`src/rtl/hilo_unit.sv`:
```
// HI/LO architectural registers with MULT/DIV latency model, MT writes and MF reads (HILO_BYPASS_EN: early read of pending result).
// Latency: mult/div commit MUL_LAT/DIV_LAT cycles after issue, done pulses the cycle after; MT writes land at the next edge; reads are combinational.
// Backpressure: while busy, any start/mthi/mtlo/rd request raises stall and is ignored; the requester must re-present it.
module hilo_unit #(
    parameter int MUL_LAT = 4,
    parameter int DIV_LAT = 12
) (
    input  logic        clk,
    input  logic        rst_n,
    input  logic        start,
    input  logic [3:0]  op,
    input  logic [31:0] alu_hi,
    input  logic [31:0] alu_lo,
    input  logic        rt_is_zero,
    input  logic        mthi,
    input  logic        mtlo,
    input  logic [31:0] wdata,
    input  logic        rd_hi,
    input  logic        rd_lo,
    output logic [31:0] rdata,
    output logic [31:0] hi,
    output logic [31:0] lo,
    output logic        busy,
    output logic        stall,
    output logic        done,
    output logic        div0_exc
);

    typedef enum logic {
        IDLE = 1'b0,
        BUSY = 1'b1
    } state_t;

    // The counter holds cycles remaining after the current one, so LAT-1 is loaded.
    localparam logic [3:0] MUL_M1 = 4'(MUL_LAT - 1);
    localparam logic [3:0] DIV_M1 = 4'(DIV_LAT - 1);

    state_t      state;
    state_t      state_nx;
    logic [3:0]  cnt;
    logic [3:0]  cnt_nx;
    logic [31:0] pend_hi;
    logic [31:0] pend_lo;

    logic        valid_op;
    logic        is_div;
    logic        issue;
    logic        div0_hit;
    logic        last;
    logic        mt_ok;
    logic        rd_stall;
    logic [31:0] src_hi;
    logic [31:0] src_lo;

    // Signed/unsigned distinction is resolved in the ALU; the bit carries no meaning here.
    logic        unused_sign;
    assign unused_sign = op[1];

    assign valid_op = (op[3:2] == 2'b11);
    assign is_div   = op[0];
    assign issue    = (state == IDLE) && start && valid_op && !(is_div && rt_is_zero);
    assign div0_hit = (state == IDLE) && start && valid_op && is_div && rt_is_zero;
    assign last     = (state == BUSY) && (cnt == 4'd0);
    // A start in the same cycle takes precedence over MT writes.
    assign mt_ok    = (state == IDLE) && !start;

`ifdef HILO_BYPASS_EN
    // The pending result is final in the last busy cycle, so reads may take it directly.
    assign rd_stall = (rd_hi | rd_lo) & ~last;
    assign src_hi   = last ? pend_hi : hi;
    assign src_lo   = last ? pend_lo : lo;
`else
    assign rd_stall = rd_hi | rd_lo;
    assign src_hi   = hi;
    assign src_lo   = lo;
`endif

    assign busy  = (state == BUSY);
    assign stall = busy & (start | mthi | mtlo | rd_stall);
    // No forwarding of same-cycle MT writes: the read sees the committed value.
    assign rdata = rd_hi ? src_hi : (rd_lo ? src_lo : 32'd0);

    // Next-state and counter: issue loads the latency, BUSY counts down to commit.
    always_comb begin
        state_nx = state;
        cnt_nx   = cnt;
        case (state)
            IDLE: begin
                if (issue) begin
                    state_nx = BUSY;
                    cnt_nx   = is_div ? DIV_M1 : MUL_M1;
                end
            end
            BUSY: begin
                if (cnt == 4'd0) begin
                    state_nx = IDLE;
                end else begin
                    cnt_nx = cnt - 4'd1;
                end
            end
            default: begin
                state_nx = IDLE;
                cnt_nx   = 4'd0;
            end
        endcase
    end

    // State and counter registers; reset aborts any operation in flight.
    always_ff @(posedge clk or negedge rst_n) begin
        if (!rst_n) begin
            state <= IDLE;
            cnt   <= 4'd0;
        end else begin
            state <= state_nx;
            cnt   <= cnt_nx;
        end
    end

    // Pending result capture, HI/LO commit or MT write, and the one-cycle pulses.
    always_ff @(posedge clk or negedge rst_n) begin
        if (!rst_n) begin
            pend_hi  <= 32'd0;
            pend_lo  <= 32'd0;
            hi       <= 32'd0;
            lo       <= 32'd0;
            done     <= 1'b0;
            div0_exc <= 1'b0;
        end else begin
            if (issue) begin
                pend_hi <= alu_hi;
                pend_lo <= alu_lo;
            end
            if (last) begin
                hi <= pend_hi;
                lo <= pend_lo;
            end else if (mt_ok) begin
                if (mthi) hi <= wdata;
                if (mtlo) lo <= wdata;
            end
            done     <= last;
            div0_exc <= div0_hit;
        end
    end

endmodule

```
`config.mk`:
```
export PLATFORM = asap7
export DESIGN_NAME = hilo_unit
export DESIGN_NICKNAME = d
export VERILOG_FILES = /design/src/rtl/hilo_unit.sv
export SDC_FILE = /design/constraint.sdc
export NUM_CORES = 1
export LEC_CHECK = 0
export BUFFER_PORTS_ARGS = -buffer_cell BUFx4_ASAP7_75t_R
export CAP_MARGIN = 20
export CORE_ASPECT_RATIO = 1.1
export CORE_MARGIN = 1
export CORE_UTILIZATION = 45
export CORNER = WC
export CTS_CLUSTER_SIZE = 24
export DETAILED_ROUTE_END_ITERATION = 12
export PLACE_DENSITY = 0.71
export SETUP_SLACK_MARGIN = 30.0
export SLEW_MARGIN = 40
export SYNTH_ARGS = -nofsm -noshare
export SYNTH_HDL_FRONTEND = slang
export SYNTH_SLANG_ARGS = --single-unit
export TNS_END_PERCENT = 20
```
`constraint.sdc`:
```
# times in ps, capacitances in fF
create_clock -name clk -period 330 [get_ports clk]
set_input_delay 49.5 -clock clk [delete_from_list [all_inputs] [get_ports clk]]
set_output_delay 49.5 -clock clk [all_outputs]
set_load 10 [all_outputs]
```
==> flow_summary.json, run 1 <==
{
  "hp-start": "wdata[4]",
  "cp-start-kind": "flip-flop",
  "cts_root_buffer": "BUFx4",
  "rrSetupSlack_ps": -55,
  "clk_pin_slew_ps": 22,
  "insertion_delay_ps": 125,
  "cts_num_sinks": 135,
  "multiInputGateArea_um2": 60.86,
  "grt_pass1_wl_um": 5222,
  "portBuffers": 206,
  "diodes": 0,
  "rows": 64,
  "final_common_cell": "BUFx2",
  "placed_cells": 1254,
  "tns_ps": -7019,
  "hold_end": "lo[4]",
  "die_w_um": 17.79,
  "htreeDepth": 4,
  "worst_pin_slew_ps": 178.7,
  "fmax_mhz": 2409,
  "path_cells": "BUFx3, INVx6, BUFx6f, OA21x2, BUFx6f",
  "vias": 10650,
  "drt-initial-drc-count": 219,
  "fin_crit_sh_pct": 125.8,
  "rsz0062_at_grt": "true",
  "tritoncts": "built",
  "path_max_fanout": 4,
  "yosys_warnings": 1,
  "arrival_ps": 366,
  "setup_viol": 229,
  "final_cells": 1500,
  "dp_hpwl_um": 2362,
  "crit_required_ps": 281,
  "area_delta_synth_final_pct": 50.71,
  "netlist_instances": 805,
  "grt_max_degree": 54,
  "hold_depth": 4,
  "seq_area_frac_synth_pct": 41.47,
  "drive_gt1_share_pct": 51.46,
  "rr_worst_depth": 8,
  "ys_ff_latch": 135,
  "dr.pass1.iters": 3,
  "cp_slowest_cell": "DFFASRHQNx1",
  "ctsLongestPathBuffers": 2,
  "ant_nets": 0,
  "dieArea_um2": 344.5,
  "netlist_area_um2": 123.4,
  "n_fill_cell": 1224,
  "crit_top_cell": "BUFx6f",
  "vdd_drop_max_mv": 9.473,
  "coreArea_um2": 271.5,
  "rr_startpoint": "busy",
  "endpoint_kind": "output pin",
  "status": "complete, but fails checks",
  "ys_async_sr_fraction_pct": 100.0,
  "slew_headroom_pct": 44.16,
  "violations": "setup timing",
  "seq_area_um2": 51.18,
  "gp_congestion": 0.5715,
  "setup_slack_ps": -85.04,
  "worstSetupPathType": "flip-flop to output pin",
  "maxSlewViolCount": 0,
  "final_hold_viol_count": 0,
  "totalWireLength_um": 3511,
  "grt_usage_pct": 11.90,
  "initial_core_util_pct": 45.45,
  "numCtsBuffers": 17,
  "fin_skew_ps": 7.963,
  "grt_pass1_vias": 9877,
  "synth_flop_cell": "DFFASRHQNx1",
  "mostFrequentLayoutCells": "176 x BUFx2, 135 x DFFASRHQNx1, 135 x TIEHIx1",
  "avgSynthCellArea_um2": 0.1533,
  "min_period_ps": 415.0,
  "grt-ovfl-total": 0,
  "reg2reg_to": "hi[24]",
  "p_leak_nw": 2047,
  "final_net_count": 1469,
  "p_per_area_nw_per_um2": 16560,
  "pin_count": 208,
  "max_stage_delay_ps": 94,
  "maxCapViolations": 0,
  "drc_errors": 0,
  "hold_path.class": "input port to flip-flop",
  "viasPerCell": 7.097,
  "synth_cell_types": 30,
  "post_drt_wl_per_cell_um": 2.341,
  "die_y_um": 19.37
}
flip-flops by register name (all words and copies together) (netlist names):
name	flops
pend_hi	32
div0_exc	1
done	1
hi	32
busy	1
pend_lo	32
lo	32
cnt	4
worst max path at each step:
| stage | start | endpoint | slack, ps | cells past startpoint |
|---|---|---|---|---|
| 3_3_place_gp | start | lo[16] | -23 | 4 |
| 4_1_cts | busy | stall | -86 | 5 |
| 6_report | busy | stall | -85 | 5 |
| 3_5_place_dp | busy | lo[17] | -8 | 5 |
| 2_1_floorplan | cnt[0] | hi[24] | -15 | 5 |
| 5_1_grt | busy | stall | -97 | 5 |
synthesized netlist by cell type (2+ instances only):
cell type	n	area share, %
DFFASRHQNx1	135	41
INVx1	103	3.7
BUFx2	78	4.6
AO21x1	67	4.7
AND4x1	62	5.1
AOI21x1	62	5.9
AND3x1	61	4.3
OA31x2	60	11
AOI211x1	58	8.2
NOR2x1	33	2.3
AO22x1	32	3.4
BUFx3	11	0.78
NAND2x1	6	0.43
AO31x2	4	0.76
OA21x2	4	0.33
BUFx12f	3	0.64
INVx2	3	0.14
NAND3x1	3	0.39
OR3x1	3	0.21
OR4x1	3	0.25
AO211x2	2	0.38
BUFx6f	2	0.24
OA211x2	2	0.19
OA222x2	2	0.28
what timing repair did:
item / 4_1_cts / 5_1_grt
setup buffers: 42 / 26
endpoints found under the setup margin: 234 / 234
gates cloned: 0 / 8
endpoints found under the hold margin: 123 / 9
hold buffers: 138 / 2
pin swaps: 34 / 19
critical path: cells and delay by family, from the launching register on:
family,cells,cell delay (ps)
AO/OA/AOI/OAI,1,32
buffers and inverters,4,113
flip-flops,1,94
per-stage QoR:
stage	instance area, um^2	util, %	hold WS, ps	power [W]	setup WS (ps)
2_1_floorplan	130.4	-	21.25	0.001970	-14.93
3_3_place_gp	155.2	57.16	72.47	0.002324	-23.31
3_5_place_dp	155.2	57.17	72.46	0.002338	-8.384
4_1_cts	179.5	66.10	0.9173	0.002945	-86.26
5_1_grt	186.0	68.49	6.245	0.003159	-97.19
6_report	186.0	68.49	11.89	0.003080	-85.04
layout make-up:
cell class,count,share of cell area [%]
clock buffer,21,2.203
clock inverter,9,0.4468
inverter,106,3.073
multi-input combinational,470,32.72
sequential,135,27.52
tap,128,2.007
tie,135,3.175
timing repair buffer,496,28.86
report_power, final:
group	switching (W)	total, W	leakage (nW)	internal, W
combinational	0.00102	0.00190	1610	0.000873
clock	0.000160	0.000372	97.5	0.000212
sequential	0.000145	0.000810	338	0.000665
total	0.00133	0.00308	2050	0.00175
per-layer routing:
metal  GRT usage [%]  wire length (um)  up-vias
M7                 0                 0        -
M6                 0                 0        0
M5             3.580               146        0
M4             2.836               403      151
M3             25.71              1829      837
M2             25.73              1132     5794
M1                 -                 -     3864
cell families (layout without fill, tap and decap cells):
kind of cell	count (synthesis)	in the layout	share of synthesized area, %
buf+inv	200	632	10.05
compound gates	295	295	35.09
simple gates	174	175	13.35
other cells	1	135	0.03544
flops	135	135	41.47
Power figures use the tool's default switching activity.
==> inputs of run 2 (changes only) <==
- ABC_AREA: unset -> 1
==> run 2 against run 1 <==
Against the previous run:
- non-clock buffer count down 67
- die area is 7.7% lower
- clock power about the same
- hold slack worse by 3.5 ps
- final area decreased by 7.4%
- flip-flop and latch count is the same
- register-to-register slack got worse by 35 ps
- the run still ends with setup timing unresolved
- worst setup slack got worse by 4.9 ps
- clock skew rose by 0.42 ps
- clock-buffer cell count shrank 1
- via count decreased by 8.5%
- critical path depth increased by 4
- largest power group unchanged
==> flow_summary.json, run 2 <==
{
  "status": "complete, but fails checks",
  "violations": "setup timing",
  "ctsLongestPathBuffers": 2,
  "totalWireLength_um": 3209,
  "synth-compound-area-share_pct": 31.57,
  "path_max_fanout": 9,
  "die_w_um": 17.09,
  "seq_area_frac_synth_pct": 45.40,
  "grt_pass1_vias": 9058,
  "yosys.area.top_type": "DFFASRHQNx1",
  "netlist_instances": 820,
  "post_drt_wl_per_cell_um": 2.179,
  "diodes": 0,
  "rows": 61,
  "maxCapViolations": 0,
  "avgSynthCellArea_um2": 0.1375,
  "dr.pass1.iters": 3,
  "dp_slack_ps": -38.00,
  "netlist_area_um2": 112.7,
  "synthXorXnorAreaFrac_pct": 0.1423,
  "insertion_delay_ps": 125,
  "setup_slack_ps": -89.96,
  "grt-ovfl-total": 0,
  "maxSlewViolCount": 0,
  "vias": 9746,
  "hold_path.class": "input port to flip-flop",
  "cts_num_sinks": 135,
  "drc_errors": 0,
  "ant_nets": 0,
  "p_leak_nw": 2074,
  "yosys_warnings": 1,
  "htreeDepth": 4,
  "cts_root_buffer": "BUFx4",
  "whs_ps": 8.385,
  "ys_async_sr_fraction_pct": 100.0,
  "final_cells": 1473,
  "rr_worst_depth": 9,
  "grt_max_degree": 40,
  "dieArea_um2": 317.9,
  "tns_ps": -12300,
  "grt_pass1_wl_um": 4854,
  "final_hold_viol_count": 0,
  "yosys.area.top_type_share_pct": 45.40,
  "rrSetupSlack_ps": -90,
  "yosysMostFrequentCell": "DFFASRHQNx1",
  "rr_startpoint": "busy",
  "worstSetupPathType": "flip-flop to flip-flop",
  "ys_ff_latch": 135,
  "arrival_ps": 508,
  "clk_pin_slew_ps": 25,
  "grt_usage_pct": 12.29,
  "placed_cells": 1284,
  "initial_core_util_pct": 45.59,
  "p_per_area_nw_per_um2": 17800,
  "ys_top_cells_by_area": "DFFASRHQNx1 45%, OAI21x1 14%, AOI21x1 10%",
  "wl_m2_um": 1087,
  "cp-start-kind": "flip-flop",
  "worstSetupEndpoint": "hi[25]",
  "reg2reg_to": "hi[25]",
  "n_fill_cell": 1181,
  "slew_headroom_pct": 61.48,
  "dp_hpwl_um": 2178,
  "fmax_mhz": 2381,
  "coreArea_um2": 247.2,
  "drt-initial-drc-count": 202,
  "tritoncts": "built",
  "mostFrequentLayoutCells": "135 x DFFASRHQNx1, 135 x TIEHIx1, 134 x BUFx6f",
  "synth_flop_cell": "DFFASRHQNx1",
  "synth-simple-area-share_pct": 9.779,
  "fin_skew_ps": 8.383,
  "final_net_count": 1446,
  "wl_m3_um": 1611,
  "drive_gt1_share_pct": 39.90,
  "startpoint": "busy",
  "vdd_drop_max_mv": 8.697,
  "die_y_um": 18.60,
  "crit_required_ps": 418,
  "area_delta_synth_final_pct": 52.83,
  "utilization_pct": 69.67,
  "yosys-top-cells-count": "135 x DFFASRHQNx1, 132 x OAI21x1, 109 x INVx1",
  "worst_pin_slew_ps": 123.3,
  "rsz0062_at_grt": "true",
  "setup_viol": 232,
  "m4_length_um": 373,
  "synth_comb_area_leader": "compound AO/OA/AOI/OAI gates",
  "synth_cell_types": 23,
  "gp_congestion": 0.5610,
  "endpoint_kind": "flip-flop",
  "numCtsBuffers": 17,
  "min_period_ps": 420.0,
  "synth-adder-area-share_pct": 0,
  "viasPerCell": 6.616,
  "portBuffers": 206,
  "fin_crit_sh_pct": 127.3,
  "pin_count": 208
}
## run 2: per-layer routing
| metal | part of all wire, % | GRT usage [%] | up-vias |
|---|---|---|---|
| M6 | 0 | 0 | 0 |
| M7 | 0 | 0 | - |
| M4 | 12 | 3.530 | 138 |
| M1 | - | - | 3567 |
| M5 | 4.3 | 3.498 | 2 |
| M3 | 50 | 25.14 | 735 |
| M2 | 34 | 28.10 | 5304 |
## run 2: repair_timing
action | 4_1_cts | 5_1_grt
hold buffers | 102 | 1
gates cloned | 4 | 2
setup buffers | 39 | 9
endpoints found under the setup margin | 235 | 235
pin swaps | 2 | 4
hold endpoints to repair | 166 | 1
## run 2: critical path: stages (launching register included)
cell and delay [ps]:
DFFASRHQNx1 99, BUFx6f 40, INVx8 13, BUFx2 35
OAI21x1 35, NAND2x2 50, BUFx3 43, BUFx12f 28
OAI21x1 20, OAI21x1 17
## run 2: power breakdown
part | switching [W] | total (W) | internal, W
Clock | 0.000166 | 0.000371 | 0.000205
Combinational | 0.00119 | 0.00200 | 0.000812
Sequential | 0.0000705 | 0.000695 | 0.000624
Total | 0.00142 | 0.00307 | 0.00164
## run 2: final cells by class
cell class	instances	area, um^2	area share, %
sequential	135	51.18	29.71
timing repair buffer	429	50.96	29.58
multi-input combinational	450	47.21	27.41
inverter	170	8.471	4.917
tie	135	5.905	3.428
clock buffer	20	3.849	2.234
tap	122	3.558	2.065
clock inverter	12	1.137	0.6602
## run 2: how the worst min path moves through the flow
stage / from / end / cells past startpoint
final: alu_lo[5] / pend_lo[5] / 4
after global routing: alu_lo[6] / pend_lo[6] / 4
after CTS: wdata[19] / lo[19] / 5
after detailed placement: rst_n / lo[22] / 1
after global placement: rst_n / lo[22] / 1
after floorplan: rst_n / busy / 0
## run 2: kinds of logic (layout without fill, tap and decap cells)
| kind of cell | count (synthesis) | after routing |
|---|---|---|
| AOI/OAI and AO/OA | 329 | 329 |
| xor gates and xnor gates | 1 | 1 |
| buffers and inverters | 234 | 631 |
| DFF | 135 | 135 |
| other | 1 | 135 |
| and+or+nand+nor | 120 | 120 |
## run 2: through the flow
stage               instance area (um^2)  total power, W
floorplan                          118.6        0.001951
global placement                   144.2        0.002301
detailed placement                 144.2        0.002313
CTS                                169.3        0.002985
global route                       172.3        0.003148
finish                             172.3        0.003066
==> inputs of run 3 (changes only) <==
- CORE_MARGIN: 1 -> unset
- CTS_BUF_LIST: unset -> BUFx16f_ASAP7_75t_R
- SLEW_MARGIN: 40 -> 20
==> run 3 against run 2 <==
Against the previous run:
- the flow still finishes with violations (setup timing)
- global-route usage decreased by 0.82 points
- register-to-register slack improved by 44 ps
- die area is the same
- combinational power shrank 13%
- clock skew rose by 0.61 ps
- clock-buffer cell count shrank 3
- sequential power about the same
- routed wire length shrank 7.1%
- first-iteration DRC count decreased by 28%
- hold slack worse by 1.0 ps
- flip-flop and latch count is the same
- largest power group unchanged
==> flow_summary.json, run 3 (synthesized netlist as in run 2, its figures left out) <==
{
  "insertion_delay_ps": 84,
  "min_period_ps": 375.9,
  "status": "complete, but fails checks",
  "crit_required_ps": 281,
  "endpoint_kind": "output pin",
  "drt-initial-drc-count": 146,
  "area_delta_synth_final_pct": 40.71,
  "grt-ovfl-total": 0,
  "portBuffers": 206,
  "violations": "setup timing",
  "final_net_count": 1308,
  "maxSlewViolCount": 0,
  "drc_errors": 0,
  "dr.pass1.iters": 4,
  "maxCapViolations": 0,
  "clk_pin_slew_ps": 17,
  "fmax_mhz": 2660,
  "m4_length_um": 362,
  "p_leak_nw": 1837,
  "numCtsBuffers": 17,
  "whs_ps": 7.347,
  "htreeDepth": 4,
  "slew_headroom_pct": 53.35,
  "tritoncts": "built",
  "viasPerCell": 6.776,
  "initial_core_util_pct": 45.59,
  "cts_num_sinks": 135,
  "vias": 9046,
  "rsz0062_at_grt": "true",
  "setup_slack_ps": -45.88,
  "utilization_pct": 64.15,
  "path_max_fanout": 5,
  "ctsLongestPathBuffers": 2,
  "fin_skew_ps": 8.993,
  "coreArea_um2": 247.2,
  "dieArea_um2": 317.9,
  "grt_usage_pct": 11.47,
  "drive_gt1_share_pct": 33.22,
  "rows": 61,
  "grt_pass1_wl_um": 4522,
  "topRoutingLayerUsed": "M5",
  "diodes": 0,
  "die_y_um": 18.60,
  "worstSetupPathType": "flip-flop to output pin",
  "totalWireLength_um": 2982,
  "worst_pin_slew_ps": 149.3,
  "final_hold_viol_count": 0,
  "ant_nets": 0,
  "cts_root_buffer": "BUFx16f",
  "arrival_ps": 326,
  "fin_crit_sh_pct": 113.9,
  "hold_path.class": "input port to flip-flop",
  "post_drt_wl_per_cell_um": 2.234,
  "grt_max_degree": 45,
  "p_per_area_nw_per_um2": 18410,
  "mostFrequentLayoutCells": "135 x DFFASRHQNx1, 135 x TIEHIx1, 134 x BUFx4",
  "dp_hpwl_um": 2178,
  "cp-start-kind": "flip-flop",
  "setup_viol": 169,
  "pin_count": 208,
  "wl_m2_um": 1041,
  "die_w_um": 17.09,
  "wl_m3_um": 1441,
  "vdd_drop_max_mv": 9.242,
  "grt_pass1_vias": 8373,
  "dp_slack_ps": -38.00,
  "tns_ps": -5436,
  "gp_congestion": 0.5610
}
-- run 3: cell types whose count changed in the layout (fill, tap and decap cells not counted), moves of 14 or more --
cell	previous run	this run
BUFx3	27	13
BUFx2	125	23
BUFx10	19	4
BUFx16f	0	17
BUFx12f	32	13
BUFx4	106	134
BUFx6f	134	91
-- run 3: worst max-delay path, stage by stage (launching register included) --
cell and delay (ps):
DFFASRHQNx1 97, BUFx6f 41, INVx8 15, BUFx6f 23, OA21x2 32, BUFx6f 34
-- run 3: final timing paths --
path | end | slack, ps | depth (start not counted) | startpoint
worst max-delay path | stall | -46 | 5 | busy
worst min-delay path | div0_exc | 7 | 2 | rt_is_zero
worst max register to register | hi[7] | -46 | 7 | busy
worst min register to register | lo[8] | 95 | 3 | lo[8]
max in group asynchronous | pend_hi[2] | 179 | 3 | rst_n
min in group asynchronous | lo[27] | 12 | 2 | rst_n
-- run 3: layout make-up --
cell class	count	area, um^2
well taps	122	3.558
clock inverters	15	1.298
repair buffers	291	35.50
flip-flops and latches	135	51.18
clock buffers	17	5.453
inverters	170	8.500
fillers	1284	88.65
tie cells	135	5.905
multi-input cells	450	47.21
-- run 3: through the flow --
stage | power [W] | instances | cell area [um^2]
after floorplan | 0.001951 | 954 | 118.6
after global placement | 0.002301 | 1284 | 144.2
after detailed placement | 0.002313 | 1284 | 144.2
after CTS | 0.002891 | 1333 | 157.4
after global routing | 0.003001 | 1335 | 158.6
final | 0.002919 | 1335 | 158.6
-- run 3: per-layer routing --
| metal | track usage [%] | vias to the layer above |
|---|---|---|
| M7 | 0 | - |
| M6 | 0 | 0 |
| M5 | 3.728 | 0 |
| M4 | 3.291 | 134 |
| M3 | 22.64 | 681 |
| M2 | 26.84 | 4940 |
| M1 | - | 3291 |
-- run 3: power breakdown --
part	internal, W	switching (W)
Combinational	0.000615	0.00113
Sequential	0.000626	0.0000703
Clock	0.000293	0.000186
-- run 3: timing repair --
| item | in CTS | in global routing |
|---|---|---|
| pin swaps | 10 | 7 |
| setup buffers | 13 | 0 |
| gates cloned | 3 | 2 |
| hold buffers | 1 | 0 |
| endpoints found under the setup margin | 233 | 221 |
| gates resized for setup | 170 | 31 |
| endpoints found under the hold margin | 39 | 0 |
